Note: the PDK is modified. The flow below ran on IHP SG13G2 with a modified .lib file, in which the cells' delays, pin capacitances and power were randomly rescaled. The results are therefore not those of the original IHP SG13G2. The other PDK files (.lef, .gds, wire RC) are unchanged.

## src/rtl/axis_master_packetizer.sv

```systemverilog
// AXI-Stream master source: local write port -> first-word fall-through FIFO -> AXIS master.
// Forces tlast every MAX_BEATS beats and reports fill level and completed packets.
module axis_master_packetizer #(
  parameter int N_BYTES   = 4,
  parameter int DEPTH     = 8,
  parameter int MAX_BEATS = 16,
  parameter int ID_W      = 1,
  parameter int DEST_W    = 1,
  parameter int USER_W    = 1
) (
  input  logic                         aclk,
  input  logic                         areset,
  input  logic                         wr_valid,
  output logic                         wr_ready,
  input  logic [8*N_BYTES-1:0]         wr_data,
  input  logic [$clog2(N_BYTES):0]     wr_bytes,
  input  logic                         wr_last,
  input  logic [USER_W-1:0]            wr_user,
  input  logic [ID_W-1:0]              cfg_id,
  input  logic [DEST_W-1:0]            cfg_dest,
  output logic                         tvalid,
  input  logic                         tready,
  output logic [8*N_BYTES-1:0]         tdata,
  output logic [N_BYTES-1:0]           tstrb,
  output logic [N_BYTES-1:0]           tkeep,
  output logic                         tlast,
  output logic [ID_W-1:0]              tid,
  output logic [DEST_W-1:0]            tdest,
  output logic [USER_W-1:0]            tuser,
  output logic [$clog2(DEPTH):0]       fill_level,
  output logic                         pkt_done,
  output logic [15:0]                  pkt_count
);

  localparam int AW = $clog2(DEPTH);
  localparam int FW = AW + 1;
  localparam int CW = $clog2(MAX_BEATS) + 1;

  logic [8*N_BYTES-1:0] r_mem_data [DEPTH];
  logic [N_BYTES-1:0]   r_mem_keep [DEPTH];
  logic                 r_mem_last [DEPTH];
  logic [USER_W-1:0]    r_mem_user [DEPTH];
  logic [ID_W-1:0]      r_mem_id   [DEPTH];
  logic [DEST_W-1:0]    r_mem_dest [DEPTH];

  logic [AW-1:0] r_wr_ptr;
  logic [AW-1:0] r_rd_ptr;
  logic [FW-1:0] r_fill;
  logic [CW-1:0] r_wcnt;
  logic          r_pkt_done;
  logic [15:0]   r_pkt_count;

  logic [N_BYTES-1:0] w_keep;
  logic               w_last_eff;
  logic               w_push;
  logic               w_pop;
  logic               w_empty;
  logic               w_full;

  // Low-justified keep mask; counts above N_BYTES naturally saturate to all ones.
  generate
    for (genvar gi = 0; gi < N_BYTES; gi++) begin : g_keep
      assign w_keep[gi] = (int'(wr_bytes) > gi);
    end
  endgenerate

  assign w_empty    = (r_fill == '0);
  assign w_full     = (r_fill == FW'(DEPTH));
  assign w_push     = wr_valid && !w_full;
  assign w_pop      = !w_empty && tready;
  assign w_last_eff = wr_last || (r_wcnt == CW'(MAX_BEATS - 1));

  assign wr_ready   = !w_full;
  assign tvalid     = !w_empty;
  assign fill_level = r_fill;
  assign pkt_done   = r_pkt_done;
  assign pkt_count  = r_pkt_count;

  // Head fields are masked while empty so stale entries never leak after a reset.
  assign tdata = w_empty ? '0 : r_mem_data[r_rd_ptr];
  assign tkeep = w_empty ? '0 : r_mem_keep[r_rd_ptr];
  assign tstrb = tkeep;
  assign tlast = w_empty ? 1'b0 : r_mem_last[r_rd_ptr];
  assign tid   = w_empty ? '0 : r_mem_id[r_rd_ptr];
  assign tdest = w_empty ? '0 : r_mem_dest[r_rd_ptr];
  assign tuser = w_empty ? '0 : r_mem_user[r_rd_ptr];

  always_ff @(posedge aclk) begin
    if (w_push) begin
      r_mem_data[r_wr_ptr] <= wr_data;
      r_mem_keep[r_wr_ptr] <= w_keep;
      r_mem_last[r_wr_ptr] <= w_last_eff;
      r_mem_user[r_wr_ptr] <= wr_user;
      r_mem_id[r_wr_ptr]   <= cfg_id;
      r_mem_dest[r_wr_ptr] <= cfg_dest;
    end
  end

  always_ff @(posedge aclk or posedge areset) begin
    if (areset) begin
      r_wr_ptr    <= '0;
      r_rd_ptr    <= '0;
      r_fill      <= '0;
      r_wcnt      <= '0;
      r_pkt_done  <= 1'b0;
      r_pkt_count <= '0;
    end else begin
      if (w_push) begin
        r_wr_ptr <= r_wr_ptr + AW'(1);
        r_wcnt   <= w_last_eff ? '0 : r_wcnt + CW'(1);
      end
      if (w_pop) begin
        r_rd_ptr <= r_rd_ptr + AW'(1);
      end
      case ({w_push, w_pop})
        2'b10:   r_fill <= r_fill + FW'(1);
        2'b01:   r_fill <= r_fill - FW'(1);
        default: r_fill <= r_fill;
      endcase
      r_pkt_done <= w_pop && tlast;
      if (w_pop && tlast) begin
        r_pkt_count <= r_pkt_count + 16'd1;
      end
    end
  end

endmodule
```

## config.mk

```make
export PLATFORM = ihp-sg13g2
export DESIGN_NAME = axis_master_packetizer
export DESIGN_NICKNAME = d
export VERILOG_FILES = /design/src/rtl/axis_master_packetizer.sv
export SDC_FILE = /design/constraint.sdc
export NUM_CORES = 1
export LEC_CHECK = 0
export ABC_AREA = 1
export BUFFER_PORTS_ARGS = -buffer_cell sg13g2_buf_2
export CAP_MARGIN = 0
export CORE_MARGIN = 24
export CORE_UTILIZATION = 45
export CTS_CLUSTER_SIZE = 8
export DETAILED_ROUTE_END_ITERATION = 8
export GPL_ROUTABILITY_DRIVEN = 0
export HOLD_SLACK_MARGIN = 0.02
export LIB_FILES = /design/modified/sg13g2_stdcell_typ_1p20V_25C.lib
export SYNTH_ARGS = -nofsm -noshare
export SYNTH_HDL_FRONTEND = slang
export SYNTH_SLANG_ARGS = --single-unit
export TNS_END_PERCENT = 1
```

## constraint.sdc

```tcl
create_clock -name aclk -period 3.9 [get_ports aclk]
set_clock_uncertainty 0.15 [all_clocks]
set_input_delay 0.39 -clock aclk [delete_from_list [all_inputs] [get_ports aclk]]
set_output_delay 0.39 -clock aclk [all_outputs]
set_load 0.01 [all_outputs]
```

## ihp-sg13g2_excerpts/config.mk

```make
# Some lines of ihp-sg13g2/config.mk
# The design's config.mk overrides what is set with ?=.
export DONT_USE_CELLS += \
sg13g2_lgcp_1 \
sg13g2_sighold \
sg13g2_slgcp_1 \
sg13g2_dfrbp_2
export IO_PLACER_V ?= Metal2
export IO_PLACER_H ?= Metal3
export MIN_ROUTING_LAYER    ?= Metal2
export MAX_ROUTING_LAYER    ?= Metal5
```

## ihp-sg13g2_excerpts/tech.lef

```lef
# Some lines of ihp-sg13g2/lef/sg13g2_tech.lef
LAYER Metal2
  TYPE ROUTING ;
  DIRECTION VERTICAL ;
  PITCH 0.48 ;
  WIDTH 0.20 ;
END Metal2
LAYER Metal3
  TYPE ROUTING ;
  DIRECTION HORIZONTAL ;
  PITCH 0.42 ;
  WIDTH 0.20 ;
END Metal3
LAYER Metal4
  TYPE ROUTING ;
  DIRECTION VERTICAL ;
  PITCH 0.48 ;
  WIDTH 0.20 ;
END Metal4
LAYER Metal5
  TYPE ROUTING ;
  DIRECTION HORIZONTAL ;
  PITCH 0.42 ;
  WIDTH 0.20 ;
END Metal5
# Some lines of ihp-sg13g2/lef/sg13g2_stdcell.lef
SITE CoreSite
  CLASS CORE ;
  SIZE 0.48 BY 3.78 ;
END CoreSite
```

## ihp-sg13g2_excerpts/setRC.tcl

```tcl
# Some lines of ihp-sg13g2/setRC.tcl
# Resistance in kohm and capacitance in pF, per um of wire. Final timing uses extracted values instead.
set_layer_rc -layer Metal2 -resistance 2.53519E-03 -capacitance 1.69121E-04
set_layer_rc -layer Metal3 -resistance 1.54329E-03 -capacitance 1.82832E-04
set_layer_rc -layer Metal4 -resistance 6.31424E-04 -capacitance 1.66454E-04
set_layer_rc -layer Metal5 -resistance 6.84051E-04 -capacitance 8.57431E-05
set_wire_rc -signal -resistance 2.07259E-03 -capacitance 1.73072E-04
set_wire_rc -clock -resistance 2.48603E-03 -capacitance 1.44812E-04
```

## ihp-sg13g2_excerpts/modified/cells.lib

```liberty
/* Modified .lib (not the original IHP SG13G2 values) */
/* Excerpt of the modified library that the flow read. Cells: for some kinds of gate, the type with
   the most instances after synthesis of run 1. Some cells of the worst setup path after layout of
   run 1 are included. Delay tables are given for some arcs of that path, cut to the rows and
   columns near its slews and loads. Of an arc's conditions, only those that set its delay on the
   path are kept. Further tables are examples, with their first few index points only. Everything
   else is left out. */
/* /design/modified/sg13g2_stdcell_typ_1p20V_25C.lib (modified) */
library (sg13g2_stdcell_typ_1p20V_25C) {
  delay_model : table_lookup;
  capacitive_load_unit (1,pf);
  leakage_power_unit : "1pW";
  time_unit : "1ns";
  voltage_unit : "1V";
  nom_voltage : 1.2;
  power_lut_template (POWER_7x7ds1) {
    variable_1 : input_transition_time;
    variable_2 : total_output_net_capacitance;
  }
  lu_table_template (TIMING_DELAY_7x7ds1) {
    variable_1 : input_net_transition;
    variable_2 : total_output_net_capacitance;
  }
  power_lut_template (passive_POWER_7x1ds1) {
    variable_1 : input_transition_time;
  }
  cell (sg13g2_a21oi_1) {
    area : 9.072;
    cell_leakage_power : 111.043;
    pin (Y) {
      direction : "output";
      function : "!((A1*A2)+B1)";
      timing () {
        related_pin : "B1";
        timing_sense : negative_unate;
        timing_type : combinational;
        when : "(A1 * !A2)";
        cell_rise (TIMING_DELAY_7x7ds1) {
          index_1 ("0.0186, 0.0966");
          index_2 ("0.001, 0.0234");
          values ( \
            "0.0588549, 0.236583", \
            "0.0950607, 0.283448" \
          );
        }
      }
      internal_power () {
        related_pin : "B1";
        rise_power (POWER_7x7ds1) {
          index_1 ("0.0186, 0.0966, 0.174");
          index_2 ("0.001, 0.0234, 0.039");
          values ( \
            "0.00132287, 0.00158681, 0.00156246", \
            "0.0012878, 0.00144001, 0.00146834", \
            "0.00137864, 0.00139485, 0.00142995" \
          );
        }
      }
    }
    pin (A1) {
      direction : "input";
      capacitance : 0.00316462;
    }
    pin (A2) {
      direction : "input";
      capacitance : 0.00320196;
    }
    pin (B1) {
      direction : "input";
      capacitance : 0.0030222;
    }
  }
  cell (sg13g2_and2_1) {
    area : 9.072;
    cell_leakage_power : 180.269;
    pin (X) {
      direction : "output";
      function : "(A*B)";
      timing () {
        related_pin : "A";
        timing_sense : positive_unate;
        timing_type : combinational;
        cell_rise (TIMING_DELAY_7x7ds1) {
          index_1 ("0.0186, 0.0966, 0.174");
          index_2 ("0.001, 0.0234, 0.039");
          values ( \
            "0.0994462, 0.202623, 0.268178", \
            "0.147731, 0.252368, 0.317808", \
            "0.179416, 0.285293, 0.351072" \
          );
        }
      }
    }
    pin (A) {
      direction : "input";
      capacitance : 0.00185607;
    }
    pin (B) {
      direction : "input";
      capacitance : 0.00185137;
    }
  }
  cell (sg13g2_buf_1) {
    area : 7.2576;
    cell_leakage_power : 72.8092;
    pin (X) {
      direction : "output";
      function : "A";
    }
    pin (A) {
      direction : "input";
      capacitance : 0.00181071;
    }
  }
  cell (sg13g2_buf_2) {
    area : 9.072;
    pin (X) {
      direction : "output";
      function : "A";
      timing () {
        related_pin : "A";
        timing_sense : positive_unate;
        timing_type : combinational;
        cell_rise (TIMING_DELAY_7x7ds1) {
          index_1 ("0.0966, 0.174, 0.3294");
          index_2 ("0.001, 0.0468, 0.078");
          values ( \
            "0.0972487, 0.171312, 0.216778", \
            "0.122442, 0.198046, 0.243582", \
            "0.158904, 0.238906, 0.2837" \
          );
        }
      }
    }
    pin (A) {
      direction : "input";
      capacitance : 0.00209541;
    }
  }
  cell (sg13g2_dfrbpq_1) {
    area : 48.9888;
    cell_leakage_power : 740.248;
    pin (Q) {
      direction : "output";
      function : "IQ";
      timing () {
        related_pin : "CLK";
        timing_sense : non_unate;
        timing_type : rising_edge;
        cell_fall (TIMING_DELAY_7x7ds1) {
          index_1 ("0.0186, 0.0966, 0.174");
          index_2 ("0.0234, 0.039");
          values ( \
            "0.313677, 0.365596", \
            "0.370279, 0.422404", \
            "0.40816, 0.460229" \
          );
        }
      }
    }
    pin (CLK) {
      direction : "input";
      capacitance : 0.00285277;
      internal_power () {
        rise_power (passive_POWER_7x1ds1) {
          index_1 ("0.0186, 0.0966");
          values ( \
            "0.010384, 0.0100209" \
          );
        }
      }
    }
    pin (D) {
      direction : "input";
      capacitance : 0.00146221;
    }
    pin (RESET_B) {
      direction : "input";
      capacitance : 0.00523926;
    }
    ff (IQ,IQN) {
      clear : "RESET_B'";
      clocked_on : "CLK";
      next_state : "D";
    }
  }
  cell (sg13g2_inv_1) {
    area : 5.4432;
    cell_leakage_power : 49.1425;
    pin (Y) {
      direction : "output";
      function : "!(A)";
    }
    pin (A) {
      direction : "input";
      capacitance : 0.00266673;
    }
  }
  cell (sg13g2_inv_4) {
    area : 10.8864;
    pin (Y) {
      direction : "output";
      function : "!(A)";
      timing () {
        related_pin : "A";
        timing_sense : negative_unate;
        timing_type : combinational;
        cell_rise (TIMING_DELAY_7x7ds1) {
          index_1 ("0.0186, 0.0966, 0.174");
          index_2 ("0.001, 0.0936, 0.156");
          values ( \
            "0.0287412, 0.145185, 0.219844", \
            "0.0534335, 0.218137, 0.295685", \
            "0.0653099, 0.275785, 0.362653" \
          );
        }
      }
    }
    pin (A) {
      direction : "input";
      capacitance : 0.0104356;
    }
  }
  cell (sg13g2_mux2_1) {
    area : 18.144;
    cell_leakage_power : 258.656;
    pin (X) {
      direction : "output";
      function : "(!S*A0)+(S*A1)";
      timing () {
        related_pin : "A0";
        timing_sense : positive_unate;
        timing_type : combinational;
        cell_rise (TIMING_DELAY_7x7ds1) {
          index_1 ("0.0186, 0.0966, 0.174");
          index_2 ("0.001, 0.0234");
          values ( \
            "0.0964255, 0.182619", \
            "0.13977, 0.226369", \
            "0.169266, 0.256955" \
          );
        }
      }
    }
    pin (A0) {
      direction : "input";
      capacitance : 0.00230786;
    }
    pin (A1) {
      direction : "input";
      capacitance : 0.00239423;
    }
    pin (S) {
      direction : "input";
      capacitance : 0.00419176;
    }
  }
  cell (sg13g2_nand2_1) {
    area : 7.2576;
    cell_leakage_power : 90.9951;
    pin (Y) {
      direction : "output";
      function : "!(A*B)";
      timing () {
        related_pin : "A";
        timing_sense : negative_unate;
        timing_type : combinational;
        cell_rise (TIMING_DELAY_7x7ds1) {
          index_1 ("0.0186, 0.0966");
          index_2 ("0.001, 0.0234, 0.039");
          values ( \
            "0.0286247, 0.109444, 0.163921", \
            "0.0550691, 0.163186, 0.219607" \
          );
        }
      }
    }
    pin (A) {
      direction : "input";
      capacitance : 0.00236646;
    }
    pin (B) {
      direction : "input";
      capacitance : 0.00244206;
    }
  }
  cell (sg13g2_nor2_1) {
    area : 7.2576;
    cell_leakage_power : 97.0205;
    pin (Y) {
      direction : "output";
      function : "!(A+B)";
      internal_power () {
        related_pin : "B";
        rise_power (POWER_7x7ds1) {
          index_1 ("0.0186, 0.0966");
          index_2 ("0.001, 0.0234, 0.039");
          values ( \
            "0.00113793, 0.00135076, 0.00135204", \
            "0.00109543, 0.00122173, 0.00123982" \
          );
        }
      }
    }
    pin (A) {
      direction : "input";
      capacitance : 0.00249336;
    }
    pin (B) {
      direction : "input";
      capacitance : 0.00239363;
    }
  }
  cell (sg13g2_nor3_1) {
    area : 9.072;
    pin (Y) {
      direction : "output";
      function : "!(A+B+C)";
      timing () {
        related_pin : "C";
        timing_sense : negative_unate;
        timing_type : combinational;
        cell_rise (TIMING_DELAY_7x7ds1) {
          index_1 ("0.0186, 0.0966");
          index_2 ("0.001, 0.0234, 0.039");
          values ( \
            "0.0577185, 0.268698, 0.412143", \
            "0.0839244, 0.299586, 0.443594" \
          );
        }
      }
    }
    pin (A) {
      direction : "input";
      capacitance : 0.002469;
    }
    pin (B) {
      direction : "input";
      capacitance : 0.00247825;
    }
    pin (C) {
      direction : "input";
      capacitance : 0.00237698;
    }
  }
  cell (sg13g2_o21ai_1) {
    area : 9.072;
    cell_leakage_power : 144.37;
    pin (Y) {
      direction : "output";
      function : "!((A1+A2)*B1)";
      timing () {
        related_pin : "B1";
        timing_sense : negative_unate;
        timing_type : combinational;
        when : "(!A1 * A2)";
        cell_fall (TIMING_DELAY_7x7ds1) {
          index_1 ("0.174, 0.3294");
          index_2 ("0.001, 0.0234, 0.039");
          values ( \
            "0.0698393, 0.222497, 0.300512", \
            "0.0856559, 0.280791, 0.372148" \
          );
        }
      }
    }
    pin (A1) {
      direction : "input";
      capacitance : 0.0032704;
    }
    pin (A2) {
      direction : "input";
      capacitance : 0.00324038;
    }
    pin (B1) {
      direction : "input";
      capacitance : 0.00311334;
    }
  }
  cell (sg13g2_tiehi) {
    area : 7.2576;
    cell_leakage_power : 42.9689;
    pin (L_HI) {
      direction : "output";
      function : "1";
    }
  }
  cell (sg13g2_xnor2_1) {
    area : 14.5152;
    cell_leakage_power : 151.918;
    pin (Y) {
      direction : "output";
      function : "!(A^B)";
      timing () {
        related_pin : "A";
        timing_sense : non_unate;
        timing_type : combinational;
        cell_rise (TIMING_DELAY_7x7ds1) {
          index_1 ("0.0186, 0.0966, 0.174");
          index_2 ("0.001, 0.0234");
          values ( \
            "0.0815942, 0.279622", \
            "0.122907, 0.327875", \
            "0.148571, 0.369551" \
          );
        }
      }
    }
    pin (A) {
      direction : "input";
      capacitance : 0.00590288;
    }
    pin (B) {
      direction : "input";
      capacitance : 0.00534273;
    }
  }
}
```

The following results are with the modified .lib, not the original.
* Cells and area after synthesis of run 1, for the excerpt's cell types
** Cells by type
- dfrbpq_1 :: count 352, area of all instances 17244.1 µm²
- nor2_1 :: count 298, area of all instances 2162.8 µm²
- a21oi_1 :: count 297, area of all instances 2694.4 µm²
- inv_1 :: count 136, area of all instances 740.3 µm²
- o21ai_1 :: count 113, area of all instances 1025.1 µm²
- nand2_1 :: count 95, area of all instances 689.5 µm²
- buf_1 :: count 59, area of all instances 428.2 µm²
- mux2_1 :: count 45, area of all instances 816.5 µm²
- nor3_1 :: count 44, area of all instances 399.2 µm²
- buf_2 :: count 37, area of all instances 335.7 µm²
- xnor2_1 :: count 14, area of all instances 203.2 µm²
- inv_4 :: count 6, area of all instances 65.3 µm²
- and2_1 :: count 1, area of all instances 9.1 µm²
- tiehi :: count 1, area of all instances 7.3 µm²
- other types (20) :: count 243, area of all instances 3038.6 µm²
- total :: count 1741, area of all instances 29859.0 µm²

* Cell delays on the worst setup path of the routed design of run 1
With extracted wires. A load is pins plus wire; the timer also models wire resistance, so a delay can differ from the table's value at that load.
** Start of the path
- Path type :: flip-flop to output port
- Clock arrival at the launching flip-flop :: 0.3161 ns
** Arc by arc
- dfrbpq_1 :: timing arc CLK->Q, edges rise->fall, wire delay to the input 0.0000 ns, input transition 0.0264 ns, fanout 6, load capacitance 0.0272 pF, cell delay 0.3320 ns
- inv_4 :: timing arc A->Y, edges fall->rise, wire delay to the input 0.0003 ns, input transition 0.1337 ns, fanout 2, load capacitance 0.0133 pF, cell delay 0.0840 ns
- buf_1 :: timing arc A->X, edges rise->rise, wire delay to the input 0.0000 ns, input transition 0.0673 ns, fanout 8, load capacitance 0.0359 pF, cell delay 0.1778 ns
- buf_1 :: timing arc A->X, edges rise->rise, wire delay to the input 0.0002 ns, input transition 0.1578 ns, fanout 8, load capacitance 0.0581 pF, cell delay 0.2731 ns
- buf_1 :: timing arc A->X, edges rise->rise, wire delay to the input 0.0005 ns, input transition 0.2504 ns, fanout 7, load capacitance 0.0433 pF, cell delay 0.2514 ns
- buf_1 :: timing arc A->X, edges rise->rise, wire delay to the input 0.0006 ns, input transition 0.1894 ns, fanout 8, load capacitance 0.0498 pF, cell delay 0.2566 ns
- o21ai_1 :: timing arc B1->Y, edges rise->fall, wire delay to the input 0.0002 ns, input transition 0.2161 ns, fanout 1, load capacitance 0.0051 pF, cell delay 0.1040 ns
- a21oi_1 :: timing arc B1->Y, edges fall->rise, wire delay to the input 0.0000 ns, input transition 0.0802 ns, fanout 1, load capacitance 0.0034 pF, cell delay 0.1076 ns
- nor4_1 :: timing arc D->Y, edges rise->fall, wire delay to the input 0.0000 ns, input transition 0.0854 ns, fanout 1, load capacitance 0.0035 pF, cell delay 0.0580 ns
- nor3_1 :: timing arc C->Y, edges fall->rise, wire delay to the input 0.0000 ns, input transition 0.0603 ns, fanout 1, load capacitance 0.0164 pF, cell delay 0.2188 ns
- buf_2 :: timing arc A->X, edges rise->rise, wire delay to the input 0.0004 ns, input transition 0.2479 ns, fanout 1, load capacitance 0.0142 pF, cell delay 0.1620 ns
** End of the path
- Data arrival time :: 2.3439 ns
- Required time :: 3.3600 ns
- Path slack :: 1.0161 ns

The following results are with the modified .lib, not the original.
==> impl_results.md, run 1 <==
- Num CTS Buffers: 53
- Count of unique library cells instantiated by Yosys: 34
- Max-fanout violation count: 0
- TritonCTS clock tree: done
- Static leakage: 1670 nW
- Via count: 12900
- Critical path type: flop to output port
- Synthesized area per cell: 17.2 sq um
- CP Cell Sequence: inv_4 > buf_1 > buf_1 > buf_1 > buf_1 > o21ai_1 > a21oi_1 > nor4_1 > nor3_1 > buf_2
- CTS Sinks: 352
- Worst Hold Class: input pin to flop
- Die height: 306 um
- CP required: 3.36 ns
- Antenna Nets Post-Route: 0
- Yosys warns: 1
- Share of layout cells above drive strength 1: 0.0929
- Drt drc: 0
- Initial antenna violation count: 0
- #FFs+latches synth: 352
- Average routed wire per standard cell: 25.7 um
- RSZ-0062 raised after global routing: false
- CP arrival: 2.34 ns
- I/O Buffers: 109
- N_diodes: 0
- Seq/Total Area, Yosys: 0.578
- Relative slew slack: 0.788
- DRT iter0 DRCs: 498
- Final wirelength: 58.3 mm
- Crit share post-route: 0.739
- Vias in the first global route: 13400
- Final worst slack: 1.02 ns
- Top_reg_cell synth: dfrbpq_1
- Status: finished, final reports clean
- CTS Hold Bufs: 0
- GRT overflow: 0
- Final setup violation count: 0
- Clock Latency Late Sink: 0.32 ns
- Top delay family on crit path: buffers and inverters
- Row count: 67
- Final nets: 2312
- Fmax: 347 MHz
- Fin cells: 2271
- Final Critical Period: 2.88 ns
- Top-Level Pins: 110
- Die X: 306 um
- Area growth from synthesis to layout: 18.8%
- PwrDens: 362 nW/um^2
- Pre-Repair DR Iteration Count: 4
- Placed cells: 2214
- Maximum Capacitance Violations: 0
- Largest net degree at the start of global routing: 9
- H-tree levels: 3
- Setup TNS: 0 ns
- Initial Util: 0.458
- Clock buffer depth: 3
- Pre-CTS setup slack: 1.30 ns
- Worst path slowest cell: dfrbpq_1
- Final hold vios: 0
- CP Capture Type: output port
- Global-route usage over all layers: 0.0810
- # Post-CTS Setup Buffers: 0
- Core Region: 65200 sq um
- Maximum VDD drop: 10400 uV
- Hpwl dp: 44.8 mm
- Max incr delay on CP: 0.33 ns
- Pin slew with the least headroom to its limit: 0.533 ns
- CP bufs+invs: 6
- N_taps: 0
- First-pass GRT wire length: 90.5 mm
- Tot Pwr: 12.8 mW
- Mapped Cells: 1741
- Cell mode on critical path: buf_1
- Crit path launch type: flop
- DR vias/cell: 5.68
- CTS root buf: buf_8
- # resized after CTS: 0
- Worst-path fanout max: 8
- Die Area: 93400 sq um
- Mapped cell area: 29900 sq um
- Clock slew at reported path FFs: 0.03 ns
- Max Slew Vio Count: 0
-- worst min-delay path: stages --
cell and delay, ns:
buf_2 0.06, nand2_1 0.05, o21ai_1 0.04
-- cell usage in the layout (no fill, tap or decap), drive strengths merged --
| cell | n |
|---|---|
| dfrbpq | 352 |
| xnor2 | 14 |
| nand3 | 9 |
| a22oi | 15 |
| inv | 154 |
| nor4 | 21 |
| nor2b | 46 |
| a221oi | 53 |
| nor2 | 311 |
| nand4 | 1 |
| a21o | 27 |
| a21oi | 297 |
| buf | 340 |
| nand2b | 2 |
| nor3 | 46 |
| o21ai | 113 |
| mux2 | 45 |
| xor2 | 3 |
| tiehi | 320 |
| nand2 | 99 |
| nand3b | 2 |
| and2 | 1 |
-- state kept, by name, indices dropped and copies added (netlist names), 5 cells and up --
name,count
r_mem_user,8
pkt_count,16
r_wcnt,5
r_mem_last,8
r_mem_keep,32
r_mem_dest,8
r_mem_data,256
r_mem_id,8
-- worst paths after layout --
path                               start                 to  slack, ns  depth (start not counted)
max reg2reg                fill_level[2]  r_mem_data[3][22]       1.30                         13
max                          r_rd_ptr[1]          tdata[31]       1.02                         10
max in group asynchronous         areset       pkt_count[6]       2.42                          5
min reg2reg                    r_wcnt[2]          r_wcnt[2]       0.27                          2
min                          wr_data[11]  r_mem_data[5][11]       0.12                          3
min in group asynchronous         areset      fill_level[1]       0.47                          2
-- through the flow --
| step | cell area (sq um) | util | hold WS (ns) |
|---|---|---|---|
| 3_3_place_gp | 33100 | 0.508 | 0.252 |
| 4_1_cts | 35500 | 0.544 | 0.0970 |
| 3_5_place_dp | 33100 | 0.508 | 0.259 |
| 5_1_grt | 35500 | 0.544 | 0.0893 |
| 2_1_floorplan | 32200 | - | 0.235 |
| 6_report | 35500 | 0.544 | 0.121 |
-- layer usage --
metal	wire length [um]	vias to the layer above	track usage
Metal5	0	-	0
Metal4	1110	0	0.00182
Metal3	26800	176	0.137
Metal2	30400	5869	0.191
Metal1	-	6865	-
-- synthesized netlist by cell type, types with 2 or more instances --
library cell  count  area (sq um)
a21oi_1         297          2690
nand2_1          95           689
inv_1           136           740
buf_2            37           336
dfrbpq_1        352         17200
nand3_1           9          81.6
nor2b_2           2          25.4
a22oi_1          15           163
nor3_1           44           399
nor2_2           13           142
nor2_1          298          2160
nor4_2            2          43.5
a221oi_1         53           769
xor2_1            3          43.5
nand2_2           4          43.5
xnor2_1          14           203
nor2b_1          44           399
a21o_1           27           343
buf_8            12           283
inv_4             6          65.3
buf_1            59           428
mux2_1           45           816
nor4_1           19           207
inv_2            11          79.8
buf_4            21           305
o21ai_1         113          1030
nor3_2            2          32.7
nand3b_1          2          25.4
-- logic make-up (layout without fill, tap and decap cells) --
logic type,after synthesis,in the layout,share of synthesized area
other cells,1,320,0.000243
flops,352,352,0.578
buf+inv,283,494,0.0755
xor+xnor,17,17,0.00826
simple gates,538,538,0.144
compound gates,505,505,0.167
mux,45,45,0.0273
-- final cells by class --
cell class	count	area, sq um
clock buffers	57	2390
fillers	3609	29700
inverters	154	904
multi-input cells	1105	10400
flip-flops and latches	352	17200
tie cells	320	2320
repair buffers	283	2260
-- where the power goes --
group	switching [mW]	total, mW	internal (mW)
combinational	2.41	3.48	1.07
clock	1.00	2.15	1.15
sequential	0.491	7.20	6.71
total	3.90	12.8	8.93
Power figures use the tool's default switching activity.
==> run 2: changes to the inputs <==
Settings changed: ABC_AREA 1 to 0.
Clock period 3.9 ns to 3.01 ns, I/O delays scaled along.
The following results are with the modified .lib, not the original.
==> run 2 against run 1 <==
Net effect:
- first-iteration DRC count fell by 26%
- area after synthesis rose by 2.2%
- global-route usage fell by 0.90 points
- final cell count fell by 27%
- critical path depth fell by 4
- worst setup slack got worse by 0.57 ns
- critical path type unchanged
- critical endpoint is now tdata[16]
==> impl_results.md, run 2 <==
- CTS Sinks: 352 (unchanged)
- Antenna Nets Post-Route: 0 (unchanged)
- Final hold vios: 0 (unchanged)
- Crit share post-route: 0.851
- Synthesized area per cell: 25.9 sq um (+51%)
- Drt drc: 0 (unchanged)
- Min-delay src: wr_last
- Max reg flops: 256 (unchanged)
- Global-route usage over all layers: 0.0720 (-0.00902)
- CP arrival: 2.11 ns (-0.23 ns)
- CTS root buf: buf_8
- Mapped cell area: 30500 sq um (+2.2%)
- Worst Hold Class: input pin to flop
- Final setup violation count: 0 (unchanged)
- # Post-CTS Setup Buffers: 0 (unchanged)
- N_taps: 0 (unchanged)
- Clock power frac: 0.164 (-0.004)
- Critical path type: flop to output port
- Top-Level Pins: 110 (unchanged)
- Switching Share: 0.251 (-0.0528)
- Sw power: 4.25 mW (+9.1%)
- Maximum Capacitance Violations: 0 (unchanged)
- Dominant cells by area after synthesis: dfrbpq_1 (56%), mux2_1 (17%), mux4_1 (9.7%)
- First-pass GRT wire length: 79.8 mm (-12%)
- Hold path endpoint: r_wcnt[1]
- N_diodes: 0 (unchanged)
- I/O Buffers: 109 (unchanged)
- Die X: 308 um (+0.94%)
- Fillers: 3486 (-3.4%)
- Most common cell after layout, fill and taps aside: dfrbpq_1
- PwrDens: 484 nW/um^2 (+34%)
- DR vias/cell: 5.85 (+2.8%)
- Final wirelength: 52.3 mm (-10%)
- CP Capture Type: output port
- Worst-path fanout max: 8 (unchanged)
- FF-to-FF setup slack: 0.67 ns (-0.63 ns)
- Vias in the first global route: 10800 (-20%)
- Cell mode on critical path: buf_1
- Via count: 9662 (-25%)
- RSZ-0062 raised after global routing: false
- Cell with the most instances after synthesis: dfrbpq_1
- Seq/Total Area, Yosys: 0.565 (-0.0127)
- Crit path launch type: flop
- Pre-Repair DR Iteration Count: 4 (unchanged)
- Top cells by count, synth: dfrbpq_1 (352), mux2_1 (288), nand2_1 (112)
- # resized after CTS: 0 (unchanged)
- Synth top area share: 0.565 (-0.0127)
- Hpwl dp: 38.9 mm (-13%)
- Worst path slowest cell: buf_1
- Worst R2R Start: fill_level[1]
- Top reg by flops: r_mem_data
- Status: finished, final reports clean
- Maximum VDD drop: 7060 uV (-32%)
- Mapped Cells: 1177 (-32%)
- Pin slew with the least headroom to its limit: 0.644 ns (+0.112 ns)
- Hold Path Stages: 4 (+1)
- Clock Latency Late Sink: 0.32 ns (about the same)
- Yosys warns: 1 (unchanged)
- Num CTS Buffers: 53 (unchanged)
- Tot Pwr: 16.9 mW (+32%)
- Fin util: 0.524 (-0.0205)
- Relative slew slack: 0.743 (-0.0446)
- Average routed wire per standard cell: 31.7 um (+23%)
- Initial antenna violation count: 0 (unchanged)
- #FFs+latches synth: 352 (unchanged)
- H-tree levels: 3 (unchanged)
- Max Slew Vio Count: 0 (unchanged)
- Setup TNS: 0 ns (unchanged)
- Combinational power share: 0.272 (about the same)
- Clock slew at reported path FFs: 0.03 ns (about the same)
- CP required: 2.56 ns (-0.80 ns)
- Die Area: 95200 sq um (+1.9%)
- Top_reg_cell synth: dfrbpq_1
- CTS Hold Bufs: 0 (unchanged)
- Most frequent cells in the layout: dfrbpq_1 (352), tiehi (320), mux2_1 (288)
- Final Critical Period: 2.56 ns
- GRT overflow: 0 (unchanged)
- Share of layout cells above drive strength 1: 0.120 (+0.0275)
- Yosys top cell by area: dfrbpq_1
- Max incr delay on CP: 0.40 ns (+0.07 ns)
- DRT iter0 DRCs: 370 (-26%)
- R2r worst-path depth: 6 (-7)
- Reg power frac: 0.564 (+0.003)
- Largest net degree at the start of global routing: 9 (unchanged)
- Static leakage: 1820 nW (+8.6%)
- R2R Path End: r_mem_data[4][21]
- TritonCTS clock tree: done
- CP Cell Sequence: buf_1 > buf_1 > mux4_1 > nand2_1 > a21oi_1 > buf_2
- Count of unique library cells instantiated by Yosys: 32 (-5.9%)
- Final nets: 1694 (-27%)
- Fmax: 390 MHz
- Initial Util: 0.457 (-0.00170)
- Clock buffer depth: 3 (unchanged)
- Die height: 308 um (+0.94%)
- Row count: 68 (+1.5%)
- Max-fanout violation count: 0 (unchanged)
- Internal power component: 12.7 mW (+42%)
- Core Region: 66900 sq um (+2.6%)
- Area growth from synthesis to layout: 14.7%
run 2: critical path: cells and delay by family (launching register included):
family,cells,cell delay [ns]
muxes,1,0.39
and+or+nand+nor,1,0.06
AOI/OAI and AO/OA,1,0.12
DFF,1,0.33
buffers and inverters,3,0.88
run 2: metal layers:
layer	GRT usage	vias to the layer above	routed length, um
Metal5	0	-	0
Metal4	0	0	366
Metal3	0.124	61	24700
Metal2	0.168	4428	27300
Metal1	-	5173	-
run 2: worst max path at each step:
stage / startpoint / to / cells past startpoint / slack [ns]
floorplan: areset / fill_level[0] / 1 / 1.15
global placement: wr_valid / r_mem_data[4][21] / 7 / 0.66
detailed placement: fill_level[1] / r_mem_data[4][14] / 6 / 0.59
CTS: r_rd_ptr[0] / tdata[16] / 6 / 0.40
global route: r_rd_ptr[2] / tdata[18] / 6 / 0.25
finish: r_rd_ptr[0] / tdata[16] / 6 / 0.45
run 2: through the flow:
stage | setup WS [ns] | area [sq um] | hold slack, ns | std cells
2_1_floorplan | 1.15 | 32800 | 0.227 | 1496
3_3_place_gp | 0.658 | 32600 | 0.242 | 1596
3_5_place_dp | 0.594 | 32600 | 0.249 | 1596
4_1_cts | 0.401 | 35000 | 0.0996 | 1653
5_1_grt | 0.251 | 35000 | 0.0994 | 1653
6_report | 0.447 | 35000 | 0.129 | 1653
run 2: cell families after synthesis:
kind of cell,Yosys count,synth area share
multiplexers,366,0.268
buffers and inverters,151,0.0726
AO/OA/AOI/OAI,90,0.0278
other,1,0.000238
XOR/XNOR,25,0.0119
AND/OR/NAND/NOR,192,0.0542
flip-flops,352,0.565
run 2: layout make-up:
type                    count  area (sq um)  share of cell area
repair buffers            231          1900              0.0542
tie cells                 320          2320              0.0663
inverters                  20           118             0.00337
flip-flops and latches    352         17200               0.492
multi-input cells         673         11100               0.316
clock buffers              57          2390              0.0682
run 2: power groups by stage:
stage               registers (mW)  logic, mW  clock network, mW
floorplan                     9.28       3.64                  0
finish                        9.56       4.61               2.78
detailed placement            9.63       4.68                  0
global route                  9.75       5.17               2.99
global placement              9.59       4.63                  0
CTS                           9.58       4.74               2.82
